### config.mk
export PLATFORM = asap7
export DESIGN_NAME = game_input_frontend
export DESIGN_NICKNAME = d
export VERILOG_FILES = /design/src/rtl/game_input_frontend.sv
export SDC_FILE = /design/constraint.sdc
export NUM_CORES = 1
export LEC_CHECK = 0
export ABC_CLOCK_PERIOD_IN_PS = 440
export BUFFER_PORTS_ARGS = -buffer_cell BUFx2_ASAP7_75t_R
export CAP_MARGIN = 20
export CORE_UTILIZATION = 40
export CORNER = BC
export CTS_CLUSTER_SIZE = 20
export DETAILED_ROUTE_END_ITERATION = 10
export HOLD_SLACK_MARGIN = 3.0
export PLACE_DENSITY = 0.54
export SLEW_MARGIN = 20
export SYNTH_ARGS = -nofsm -noshare
export SYNTH_HDL_FRONTEND = slang
export SYNTH_SLANG_ARGS = --single-unit
### constraint.sdc
# times in ps, capacitances in fF
create_clock -name clk -period 440 [get_ports clk]
set_input_delay 44 -clock clk [delete_from_list [all_inputs] [get_ports clk]]
set_output_delay 44 -clock clk [all_outputs]
set_load 1 [all_outputs]
### src/rtl/game_input_frontend.sv
// Game input front end: button sync/debounce, press and auto-repeat events, event FIFO.
// Define PS2_KEYS_EN to merge PS/2 extended arrow keys into channels 0..3.
module game_input_frontend #(
    parameter int N_BTN           = 4,
    parameter int DEBOUNCE_CYCLES = 1000000,
    parameter int REPEAT_DELAY    = 40000000,
    parameter int REPEAT_PERIOD   = 10000000,
    parameter int FIFO_DEPTH      = 8,
    localparam int CW = (N_BTN > 1) ? $clog2(N_BTN) : 1,
    localparam int AW = $clog2(FIFO_DEPTH)
) (
    input  logic             clk,
    input  logic             reset,
    input  logic [N_BTN-1:0] btn,
    input  logic             kb_valid,
    input  logic [7:0]       kb_code,
    output logic [N_BTN-1:0] held,
    output logic             evt_valid,
    input  logic             evt_ready,
    output logic [CW-1:0]    evt_chan,
    output logic             evt_repeat,
    output logic [AW:0]      evt_count,
    output logic             dropped
);

    localparam int DW   = $clog2(DEBOUNCE_CYCLES);
    localparam int RMAX = (REPEAT_DELAY > REPEAT_PERIOD) ? REPEAT_DELAY : REPEAT_PERIOD;
    localparam int HW   = (RMAX < 1) ? 1 : $clog2(RMAX + 1);

    logic [N_BTN-1:0] sync1_q, sync1_d, sync2_q, sync2_d;
    logic [N_BTN-1:0] stable_q, stable_d, lvl_prev_q, lvl_prev_d;
    logic [N_BTN-1:0] rep_arm_q, rep_arm_d, pend_q, pend_d, rtype_q, rtype_d;
    logic [DW-1:0]    deb_cnt_q [N_BTN];
    logic [DW-1:0]    deb_cnt_d [N_BTN];
    logic [HW-1:0]    hold_cnt_q [N_BTN];
    logic [HW-1:0]    hold_cnt_d [N_BTN];
    logic [CW:0]      mem_q [FIFO_DEPTH];
    logic [CW:0]      mem_d [FIFO_DEPTH];
    logic [AW:0]      wr_ptr_q, wr_ptr_d, rd_ptr_q, rd_ptr_d;
    logic             drop_q, drop_d;

    logic [N_BTN-1:0] kb_lvl, lvl, press, rep, req, grant;
    logic [CW-1:0]    win;
    logic [AW:0]      count;
    logic [CW:0]      head;
    logic             pop, push, full;

`ifdef PS2_KEYS_EN
    typedef enum logic [1:0] {
        KB_IDLE,
        KB_EXT,
        KB_BRK,
        KB_EXT_BRK
    } kb_state_e;

    kb_state_e  kb_state_q, kb_state_d;
    logic [3:0] kb_lvl_q, kb_lvl_d;
    logic       kb_hit;
    logic [1:0] kb_idx;

    always_comb begin
        kb_state_d = kb_state_q;
        kb_lvl_d   = kb_lvl_q;
        kb_hit     = 1'b1;
        kb_idx     = 2'd0;
        case (kb_code)
            8'h74:   kb_idx = 2'd0;
            8'h75:   kb_idx = 2'd1;
            8'h6B:   kb_idx = 2'd2;
            8'h72:   kb_idx = 2'd3;
            default: kb_hit = 1'b0;
        endcase
        if (kb_valid) begin
            unique case (kb_state_q)
                KB_IDLE: begin
                    if (kb_code == 8'hE0) kb_state_d = KB_EXT;
                    else if (kb_code == 8'hF0) kb_state_d = KB_BRK;
                end
                KB_EXT: begin
                    if (kb_code == 8'hF0) begin
                        kb_state_d = KB_EXT_BRK;
                    end else begin
                        if (kb_hit) kb_lvl_d[kb_idx] = 1'b1;
                        kb_state_d = KB_IDLE;
                    end
                end
                KB_BRK: kb_state_d = KB_IDLE;
                KB_EXT_BRK: begin
                    if (kb_hit) kb_lvl_d[kb_idx] = 1'b0;
                    kb_state_d = KB_IDLE;
                end
            endcase
        end
    end

    always_ff @(posedge clk) begin
        if (reset) begin
            kb_state_q <= KB_IDLE;
            kb_lvl_q   <= '0;
        end else begin
            kb_state_q <= kb_state_d;
            kb_lvl_q   <= kb_lvl_d;
        end
    end

    always_comb begin
        kb_lvl      = '0;
        kb_lvl[3:0] = kb_lvl_q;
    end
`else
    logic unused_kb;
    assign unused_kb = ^{kb_valid, kb_code};
    assign kb_lvl    = '0;
`endif

    assign lvl   = stable_q | kb_lvl;
    assign count = wr_ptr_q - rd_ptr_q;
    assign head  = mem_q[rd_ptr_q[AW-1:0]];

    always_comb begin
        sync1_d    = btn;
        sync2_d    = sync1_q;
        stable_d   = stable_q;
        deb_cnt_d  = deb_cnt_q;
        lvl_prev_d = lvl;
        hold_cnt_d = hold_cnt_q;
        rep_arm_d  = rep_arm_q;
        press      = lvl & ~lvl_prev_q;
        rep        = '0;
        for (int i = 0; i < N_BTN; i++) begin
            if (sync2_q[i] == stable_q[i]) begin
                deb_cnt_d[i] = '0;
            end else if (deb_cnt_q[i] == DW'(DEBOUNCE_CYCLES - 1)) begin
                deb_cnt_d[i] = '0;
                stable_d[i]  = ~stable_q[i];
            end else begin
                deb_cnt_d[i] = deb_cnt_q[i] + 1'b1;
            end
            // Counter restarts at 1 so the period counts the firing cycle too.
            hold_cnt_d[i] = '0;
            rep_arm_d[i]  = 1'b0;
            if (lvl[i] && REPEAT_PERIOD != 0) begin
                rep_arm_d[i] = rep_arm_q[i];
                if (hold_cnt_q[i] == (rep_arm_q[i] ? HW'(REPEAT_PERIOD)
                                                   : HW'(REPEAT_DELAY))) begin
                    rep[i]        = 1'b1;
                    hold_cnt_d[i] = HW'(1);
                    rep_arm_d[i]  = 1'b1;
                end else begin
                    hold_cnt_d[i] = hold_cnt_q[i] + 1'b1;
                end
            end
        end
        req = press | rep;

        win = '0;
        for (int i = N_BTN - 1; i >= 0; i--) begin
            if (pend_q[i]) win = CW'(i);
        end
        full  = (count == (AW + 1)'(FIFO_DEPTH));
        pop   = (count != '0) && evt_ready;
        push  = (|pend_q) && (!full || pop);
        grant = '0;
        for (int i = 0; i < N_BTN; i++) begin
            grant[i] = push && (win == CW'(i));
        end

        pend_d = (pend_q & ~grant) | (req & ~pend_q);
        for (int i = 0; i < N_BTN; i++) begin
            rtype_d[i] = (req[i] && !pend_q[i]) ? rep[i] : rtype_q[i];
        end
        drop_d = drop_q | (|(req & pend_q));

        mem_d = mem_q;
        if (push) mem_d[wr_ptr_q[AW-1:0]] = {win, rtype_q[win]};
        wr_ptr_d = wr_ptr_q + (AW + 1)'(push);
        rd_ptr_d = rd_ptr_q + (AW + 1)'(pop);
    end

    always_ff @(posedge clk) begin
        if (reset) begin
            sync1_q    <= '0;
            sync2_q    <= '0;
            stable_q   <= '0;
            lvl_prev_q <= '0;
            rep_arm_q  <= '0;
            pend_q     <= '0;
            rtype_q    <= '0;
            wr_ptr_q   <= '0;
            rd_ptr_q   <= '0;
            drop_q     <= 1'b0;
            for (int i = 0; i < N_BTN; i++) begin
                deb_cnt_q[i]  <= '0;
                hold_cnt_q[i] <= '0;
            end
            for (int i = 0; i < FIFO_DEPTH; i++) mem_q[i] <= '0;
        end else begin
            sync1_q    <= sync1_d;
            sync2_q    <= sync2_d;
            stable_q   <= stable_d;
            lvl_prev_q <= lvl_prev_d;
            rep_arm_q  <= rep_arm_d;
            pend_q     <= pend_d;
            rtype_q    <= rtype_d;
            wr_ptr_q   <= wr_ptr_d;
            rd_ptr_q   <= rd_ptr_d;
            drop_q     <= drop_d;
            deb_cnt_q  <= deb_cnt_d;
            hold_cnt_q <= hold_cnt_d;
            mem_q      <= mem_d;
        end
    end

    assign held       = lvl;
    assign evt_valid  = (count != '0);
    assign evt_chan   = head[CW:1];
    assign evt_repeat = head[0];
    assign evt_count  = count;
    assign dropped    = drop_q;

endmodule

==> results of run 1 <==
## cell families (layout without fill, tap and decap cells)
group,count (synthesis),in the layout
adders and majority gates,2,2
and+or+nand+nor,674,674
DFF,245,245
buffers and inverters,116,160
AOI/OAI and AO/OA,140,140
xor gates and xnor gates,44,44
## through the flow
step / setup slack (ps) / instances / util, %
floorplan: 87.9 / 1221 / -
global placement: 77.3 / 1351 / 41.3
detailed placement: 76.4 / 1351 / 41.3
CTS: 67.3 / 1413 / 43.3
global route: 53.8 / 1413 / 43.3
finish: 72.4 / 1413 / 43.3
## routing by layer
metal,global-route usage (%),up-vias
M1,-,4294
M2,17.0,5611
M3,12.8,248
M4,1.38,54
M5,1.37,0
M6,0,0
M7,0,-
## sequential cells by signal, indices dropped and copies added (netlist names)
| register | flops |
|---|---|
| hold_cnt_q | 104 |
| deb_cnt_q | 80 |
| mem_q | 24 |
| lvl_prev_q | 4 |
| pend_q | 4 |
| rd_ptr_q | 4 |
| rep_arm_q | 4 |
| rtype_q | 4 |
| stable_q | 4 |
| sync1_q | 4 |
| sync2_q | 4 |
| wr_ptr_q | 4 |
| dropped | 1 |
## critical path, delay by kind of cell (launching register included)
| family | cells | cell delay (ps) |
|---|---|---|
| AND/OR/NAND/NOR | 1 | 25 |
| adder cells (fa/ha/maj) | 2 | 34 |
| XOR/XNOR | 2 | 54 |
| flip-flops | 1 | 58 |
| buffers and inverters | 4 | 76 |
## synthesized netlist by cell type, types with 18 or more instances
cell and count:
AND2x2_ASAP7_75t_R 66, AND3x1_ASAP7_75t_R 161, AND4x1_ASAP7_75t_R 27, AO21x1_ASAP7_75t_R 23, BUFx2_ASAP7_75t_R 37, DFFHQNx1_ASAP7_75t_R 245, INVx1_ASAP7_75t_R 76, NAND2x1_ASAP7_75t_R 163
NOR2x1_ASAP7_75t_R 34, OA211x2_ASAP7_75t_R 41, OAI21x1_ASAP7_75t_R 32, OR2x2_ASAP7_75t_R 63, OR3x1_ASAP7_75t_R 78, OR4x1_ASAP7_75t_R 42, OR5x1_ASAP7_75t_R 19, XNOR2x2_ASAP7_75t_R 18
XOR2x2_ASAP7_75t_R 26
## how the worst min path moves through the flow
stage,startpoint,endpoint,slack (ps),cells after the start
after floorplan,sync1_q[0],sync2_q[0],33,1
after global placement,sync1_q[0],sync2_q[0],33,1
after detailed placement,sync1_q[0],sync2_q[0],33,1
after CTS,evt_ready,rd_ptr_q[0],10,5
after global routing,evt_ready,rd_ptr_q[0],8,5
final,evt_ready,rd_ptr_q[0],14,5
## power breakdown
| group | internal [mW] | leakage (nW) | total (mW) | switching [mW] |
|---|---|---|---|---|
| Clock | 0.380 | 5.68 | 0.676 | 0.296 |
| Sequential | 0.845 | 40.4 | 0.850 | 0.00450 |
| Combinational | 0.0383 | 63.4 | 0.0792 | 0.0408 |
## repair_timing
| item | in CTS | in global routing |
|---|---|---|
| hold buffers | 15 | 0 |
| resized for setup | 0 | 0 |
| endpoints found under the hold margin | 7 | 0 |
| setup buffers | 0 | 0 |
## layout make-up
type                       count  share of cell area (%)
clock buffer                  47                    3.92
inverter                      76                    1.91
multi-input combinational    860                    49.1
sequential                   245                    41.0
tap                          148                    2.48
timing repair buffer          37                    1.57
==> impl_summary.log, run 1 <==
INFO  metric multi_input_area = 85.6 um2
INFO  metric route.top_layer_used = M5
INFO  metric power.static_leakage = 110 nW
INFO  metric timing_worst_setup_path_type = reg2out
INFO  metric reg2reg_from = rd_ptr_q[0]
INFO  metric dieHeight = 22.2 um
INFO  metric drt-pass1-iter-count = 4
INFO  metric report.final.hold_viol_count = 0
INFO  metric synth_top_cell_by_area = DFFHQNx1_ASAP7_75t_R
INFO  metric yosysUniqueCellTypes = 37
INFO  metric syn_nets = 1239
INFO  metric cell_types_with_the_largest_area_share_after_synthesis = DFFHQNx1_ASAP7_75t_R (44%), NAND2x1_ASAP7_75t_R (8.7%), AND3x1_ASAP7_75t_R (8.6%)
INFO  metric synth.yosys.seq_area_share = 43.7%
INFO  metric initial_core_utilization = 40.6%
INFO  metric postSynthAreaPerCell = 0.134 um2
INFO  metric regToRegEndpoint = wr_ptr_q[3]
INFO  metric wl_m4 = 111 um
INFO  metric grt_use_total = 6.68%
INFO  metric wl_m3 = 1230 um
INFO  metric fin_total_pwr = 1.61 mW
INFO  metric drt_first_iter_violations = 247
INFO  metric largest_net_degree_at_the_start_of_global_routing = 46
INFO  metric power_per_cell_area = 9210 nW/um2
INFO  metric timing.critical_path.fanout_max = 9
INFO  metric ys_seq_elements = 245
INFO  metric syn2layout_area_growth = 6.69%
INFO  metric detailed_route_wire_length = 2680 um
INFO  metric antenna-diode-count = 0
INFO  metric synth_top_area_share = 43.7%
INFO  metric setup_repair_after_global_routing_missed_its_margin = false
INFO  metric post_dr_wirelength_cell = 1.90 um
INFO  metric detail_route.vias_per_cell = 7.22
INFO  metric grt_overflow_total = 0
INFO  metric synth_comb_area_leader = simple AND/OR/NAND/NOR gates
INFO  metric syn-instance-count = 1221
INFO  metric post-dp-hpwl = 1800 um
INFO  metric fp.dieArea = 493 um2
INFO  metric reg2reg_depth = 12
INFO  metric most-common-layout-cells = DFFHQNx1_ASAP7_75t_R (245), NAND2x1_ASAP7_75t_R (163), AND3x1_ASAP7_75t_R (161), OR3x1_ASAP7_75t_R (78), INVx1_ASAP7_75t_R (76)
INFO  metric fillerInstances = 1988
INFO  metric least_margin_pin_slew = 129 ps
INFO  metric die_w = 22.2 um
INFO  metric post_synth_instance_area = 163 um2
INFO  metric cap_violations = 0
INFO  metric cts.sinks = 245
INFO  metric critPathLaunch = rd_ptr_q[0]
INFO  metric yosys_most_used_dff = DFFHQNx1_ASAP7_75t_R
INFO  metric clockBufferDepth = 3
INFO  metric totalNegativeSetupSlack = 0 ps
INFO  metric top_level_ports = 29
INFO  metric gp_routability_congestion = 0.536
INFO  metric holdWs = 14.1 ps
INFO  metric cts_buffer_count = 30
INFO  metric detailroute.via_count = 10200
INFO  metric finalInstanceArea = 174 um2
INFO  metric maximum_achievable_frequency = 2720 MHz
INFO  metric nets = 1268
INFO  metric core.rowCount = 74
INFO  metric synth_adder_area_share = 0.250%
INFO  metric final_period_minus_worst_setup_slack = 368 ps
INFO  metric worst_slew_margin_rel = 59.7%
INFO  metric post_synth_xor_area_fraction = 4.32%
INFO  metric clock-root-buffer = BUFx4_ASAP7_75t_R
INFO  metric skew = 5.54 ps
INFO  metric post_synth_and_or_nand_nor_area_fraction = 37.6%
INFO  metric clock_transition_at_the_registers_of_the_reported_paths = 12 ps
INFO  metric outcome = complete, no violations
INFO  metric first_pass_grt_wire_length = 4520 um
INFO  metric critPathRequiredTime = 396 ps
INFO  metric layout.cells.most_common = DFFHQNx1_ASAP7_75t_R
INFO  metric timing.reg2reg.setup_slack = 82 ps
INFO  metric synth.yosys.warnings = 1
INFO  metric final-max-slew-violation-count = 0
INFO  metric critPathLaunchType = flop
INFO  metric drive_above_1_share = 25.5%
INFO  metric clock_latency = 76 ps
INFO  metric drc = 0
INFO  metric timing.critical_path.to = evt_count[3]
INFO  metric crit_path_frequent_cell = INVx1_ASAP7_75t_R
INFO  metric critical_path.endpoint_type = primary output
INFO  metric seq_area = 71.4 um2
INFO  metric first_global_vias = 9854
INFO  metric route.layer.m2.wl = 1260 um
INFO  metric cts_tree = built
INFO  metric placed_area = 166 um2
INFO  metric period_share = 83.5%
INFO  metric timing.critical_path.cells = INVx1 > AND2x2 > FAx1 > INVx1 > FAx1 > XNOR2x2 > XNOR2x2 > INVx1 > BUFx2
INFO  metric ir_drop = 2730 uV
INFO  metric postSynth.asyncResetShare = 0%
INFO  metric synth_compound_gate_area_share = 10.2%
INFO  metric min-delay-path-class = in2reg
INFO  metric ant_nets = 0
INFO  metric core_area = 402 um2
INFO  metric setup_violations = 0
INFO  metric critPathMaxStageDelay = 58 ps
INFO  metric slowest_stage = DFFHQNx1_ASAP7_75t_R
INFO  metric crit_arrival = 324 ps
INFO  metric buffer_ports.inserted = 19
INFO  metric ctsHtreeMaxLevel = 1
Power figures use the tool's default switching activity.
==> run 2, diff against run 1 <==
ABC_AREA = 1   (was not set)
ABC_CLOCK_PERIOD_IN_PS = 320   (was 440)
PLACE_DENSITY = 0.56   (was 0.54)
clock period = 320 ps   (was 440 ps; I/O delays follow)
==> impl_summary.log, run 2 <==
INFO  metric placed_cells_incl_taps = 1742 (was 1351)
INFO  metric largest_registers = hold_cnt_q: 104 flops, deb_cnt_q: 80 flops, mem_q: 24 flops (unchanged)
INFO  metric cts.sinks = 245 (unchanged)
INFO  metric p_int = 1.70 mW (was 1.26 mW)
INFO  metric reg2reg_from = wr_ptr_q[0] (was rd_ptr_q[0])
INFO  metric syn2layout_area_growth = 5.51% (was 6.69%)
INFO  metric fillerInstances = 2394 (was 1988)
INFO  metric detail_route.vias_per_cell = 6.70 (was 7.22)
INFO  metric wl_m3 = 1470 um (was 1230 um)
INFO  metric p_clk_share = 41.0% (was 42.1%)
INFO  metric stdcell_count = 1784 (was 1413)
INFO  metric report.final.hold_viol_count = 0 (unchanged)
INFO  metric timing_worst_setup_path_type = reg2out (unchanged)
INFO  metric clock-root-buffer = BUFx8_ASAP7_75t_R (was BUFx4_ASAP7_75t_R)
INFO  metric largest_net_degree_at_the_start_of_global_routing = 29 (was 46)
INFO  metric clockBufferDepth = 3 (unchanged)
INFO  metric maximum_achievable_frequency = 3260 MHz
INFO  metric antenna-diode-count = 0 (unchanged)
INFO  metric worst_slew_margin_rel = 72.5% (was 59.7%)
INFO  metric ctsHtreeMaxLevel = 1 (unchanged)
INFO  metric seq_area = 71.5 um2 (was 71.4 um2)
INFO  metric critPathMaxStageDelay = 46 ps (was 58 ps)
INFO  metric yosys_most_used_dff = DFFHQNx1_ASAP7_75t_R (unchanged)
INFO  metric critical_path.endpoint_type = primary output (unchanged)
INFO  metric least_margin_pin_slew = 88.0 ps (was 129 ps)
INFO  metric cell_types_with_the_largest_area_share_after_synthesis = DFFHQNx1_ASAP7_75t_R (36%), NAND2x1_ASAP7_75t_R (8.8%), NOR2x1_ASAP7_75t_R (7.3%) (was DFFHQNx1_ASAP7_75t_R (44%), NAND2x1_ASAP7_75t_R (8.7%), AND3x1_ASAP7_75t_R (8.6%))
INFO  metric most-common-layout-cells = DFFHQNx1_ASAP7_75t_R (244), INVx1_ASAP7_75t_R (218), NAND2x1_ASAP7_75t_R (198), NOR2x1_ASAP7_75t_R (164), AND3x1_ASAP7_75t_R (142) (was DFFHQNx1_ASAP7_75t_R (245), NAND2x1_ASAP7_75t_R (163), AND3x1_ASAP7_75t_R (161), OR3x1_ASAP7_75t_R (78), INVx1_ASAP7_75t_R (76))
INFO  metric buffer_ports.inserted = 19 (unchanged)
INFO  metric detailed_route_wire_length = 3120 um (was 2680 um)
INFO  metric post-route-util = 42.9% (was 43.3%)
INFO  metric switching_power = 487 uW (was 341 uW)
INFO  metric timing.critical_path.cells = INVx3 > NOR2x2 > FAx1 > INVx1 > FAx1 > BUFx3 > AOI21x1 > AND3x4 > NAND2x1 > BUFx2 (was INVx1 > AND2x2 > FAx1 > INVx1 > FAx1 > XNOR2x2 > XNOR2x2 > INVx1 > BUFx2)
INFO  metric yosys.cell_count.top_type = DFFHQNx1_ASAP7_75t_R (unchanged)
INFO  metric drc = 0 (unchanged)
INFO  metric layout.cells.most_common = DFFHQNx1_ASAP7_75t_R (unchanged)
INFO  metric timing.critical_path.fanout_max = 4 (was 9)
INFO  metric drt-pass1-iter-count = 4 (unchanged)
INFO  metric syn_nets = 1609 (was 1239)
INFO  metric yosysUniqueCellTypes = 42 (was 37)
INFO  metric outcome = complete, no violations (unchanged)
INFO  metric period_share = 95.7%
INFO  metric totalNegativeSetupSlack = 0 ps (unchanged)
INFO  metric final-max-slew-violation-count = 0 (unchanged)
INFO  metric cts_tree = built (unchanged)
INFO  metric core.rowCount = 81 (was 74)
INFO  metric route.layer.m2.wl = 1450 um (was 1260 um)
INFO  metric nets = 1635 (was 1268)
INFO  metric fin_total_pwr = 2.19 mW (was 1.61 mW)
INFO  metric first_pass_grt_wire_length = 5230 um (was 4520 um)
INFO  metric core_area = 484 um2 (was 402 um2)
INFO  metric fp.dieArea = 585 um2 (was 493 um2)
INFO  metric seq_power_share = 53.1% (was 52.9%)
INFO  metric gp_routability_congestion = 0.550 (was 0.536)
INFO  metric critPathLaunchType = flop (unchanged)
INFO  metric synth.yosys.seq_area_share = 36.3% (was 43.7%)
INFO  metric crit_path_frequent_cell = FAx1_ASAP7_75t_R (was INVx1_ASAP7_75t_R)
INFO  metric crit_arrival = 274 ps (was 324 ps)
INFO  metric cts_buffer_count = 16 (was 30)
INFO  metric power.combinational.fraction = 5.9% (was 4.9%)
INFO  metric worstHoldStart = evt_ready (unchanged)
INFO  metric regMostFlops = hold_cnt_q (unchanged)
INFO  metric synth_top_cell_by_area = DFFHQNx1_ASAP7_75t_R (unchanged)
INFO  metric ys_seq_elements = 245 (unchanged)
INFO  metric clock_transition_at_the_registers_of_the_reported_paths = 13 ps (was 12 ps)
INFO  metric clock_latency = 66 ps (was 76 ps)
INFO  metric setup_repair_after_global_routing_missed_its_margin = false (unchanged)
INFO  metric synth_top_cells_by_count = DFFHQNx1_ASAP7_75t_R (245), INVx1_ASAP7_75t_R (219), NAND2x1_ASAP7_75t_R (198) (was DFFHQNx1_ASAP7_75t_R (245), NAND2x1_ASAP7_75t_R (163), AND3x1_ASAP7_75t_R (161))
INFO  metric post-dp-hpwl = 2320 um (was 1800 um)
INFO  metric post_synth_instance_area = 197 um2 (was 163 um2)
INFO  metric synth.yosys.warnings = 1 (unchanged)
INFO  metric cap_violations = 0 (unchanged)
INFO  metric min-delay-path-class = in2reg (unchanged)
INFO  metric ir_drop = 3990 uV (was 2730 uV)
INFO  metric critPathLaunch = wr_ptr_q[0] (was rd_ptr_q[0])
INFO  metric dieHeight = 24.2 um (was 22.2 um)
INFO  metric drive_above_1_share = 18.6% (was 25.5%)
INFO  metric syn-instance-count = 1591 (was 1221)
INFO  metric drt_first_iter_violations = 223 (was 247)
INFO  metric post_dr_wirelength_cell = 1.75 um (was 1.90 um)
INFO  metric skew = 6.90 ps (was 5.54 ps)
INFO  metric grt_use_total = 6.52% (was 6.68%)
INFO  metric slowest_stage = DFFHQNx2_ASAP7_75t_R (was DFFHQNx1_ASAP7_75t_R)
INFO  metric power_per_cell_area = 10500 nW/um2 (was 9210 nW/um2)
INFO  metric top_level_ports = 29 (unchanged)
INFO  metric grt_overflow_total = 0 (unchanged)
INFO  metric multi_input_area = 111 um2 (was 85.6 um2)
INFO  metric final_period_minus_worst_setup_slack = 306 ps
INFO  metric wl_m4 = 129 um (was 111 um)
INFO  metric ant_nets = 0 (unchanged)
INFO  metric postSynth.asyncResetShare = 0% (unchanged)
INFO  metric setup_violations = 0 (unchanged)
INFO  metric postSynthAreaPerCell = 0.124 um2 (was 0.134 um2)
INFO  metric netSwitchingFraction = 22.2% (was 21.2%)
INFO  metric post_cts.resized_instances = 0 (unchanged)
INFO  metric critPathRequiredTime = 288 ps (was 396 ps)
INFO  metric first_global_vias = 11400 (was 9854)
INFO  metric power.static_leakage = 129 nW (was 110 nW)
INFO  metric detailroute.via_count = 11900 (was 10200)
INFO  metric die_w = 24.2 um (was 22.2 um)
INFO  metric number_of_flip_flops_in_the_largest_register = 104 (unchanged)
INFO  metric synth_top_area_share = 36.3% (was 43.7%)
INFO  metric initial_core_utilization = 40.7% (was 40.6%)
## run 2: cell types whose count changed in the layout (fill, tap and decap cells not counted), moves of 50 or more
cell	before	now
OR3x1_ASAP7_75t_R	78	4
NOR2x1_ASAP7_75t_R	34	164
INVx1_ASAP7_75t_R	76	218
AO21x1_ASAP7_75t_R	23	89
OR2x2_ASAP7_75t_R	63	13
AOI21x1_ASAP7_75t_R	9	72
## run 2: cells by family after synthesis
| group | synth area share, % |
|---|---|
| AO/OA/AOI/OAI | 14.4 |
| flip-flops | 36.3 |
| XOR/XNOR | 2.64 |
| AND/OR/NAND/NOR | 39.1 |
| buffers and inverters | 7.39 |
| adder cells (fa/ha/maj) | 0.207 |
## run 2: power groups by stage
stage	logic (mW)	registers, mW	clock network, mW
6_report	0.128	1.16	0.898
5_1_grt	0.136	1.16	0.953
2_1_floorplan	0.0994	1.20	0
4_1_cts	0.131	1.17	0.921
3_5_place_dp	0.124	1.20	0
3_3_place_gp	0.124	1.20	0
## run 2: repair_timing
action,CTS,global route
setup buffers,1,1
hold buffers,16,0
setup endpoints to repair,1,1
pin swaps,0,1
endpoints found under the hold margin,10,0
## run 2: worst max-delay path: cells and delay by family, from the launching register on
family / cells / cell delay [ps]
flops: 1 / 46
simple gates: 3 / 43
fa+ha+maj: 2 / 52
buf+inv: 4 / 58
compound gates: 1 / 9
## run 2: path summary, 6_finish.rpt
kind | end | slack, ps | depth (start not counted)
worst max-delay path | evt_valid | 14 | 10
worst min register to register | sync2_q[0] | 33 | 1
worst min-delay path | rd_ptr_q[0] | 8 | 4
worst max register to register | mem_q[9] | 22 | 14
## run 2: per-stage QoR
step           area [um2]  setup slack [ps]  hold slack [ps]
2_1_floorplan         197             -3.51             32.8
3_3_place_gp          200              12.1             33.1
3_5_place_dp          200              10.5             33.1
4_1_cts               208              1.67             5.51
5_1_grt               208              3.02             6.72
6_report              208              13.7             8.14
## run 2: final cells by class
class | count | share of cell area [%]
Tap cell | 162 | 2.27
Inverter | 231 | 5.06
Clock inverter | 1 | 0.154
Multi-Input combinational cell | 1072 | 53.4
Clock buffer | 22 | 2.69
Timing Repair Buffer | 51 | 2.01
Sequential cell | 245 | 34.4
## run 2: metal layers
metal | GRT usage (%) | share of wire [%]
M2 | 16.5 | 47
M3 | 13.0 | 47
M4 | 1.07 | 4.1
M5 | 1.18 | 2.1
M6 | 0 | 0
M7 | 0 | 0
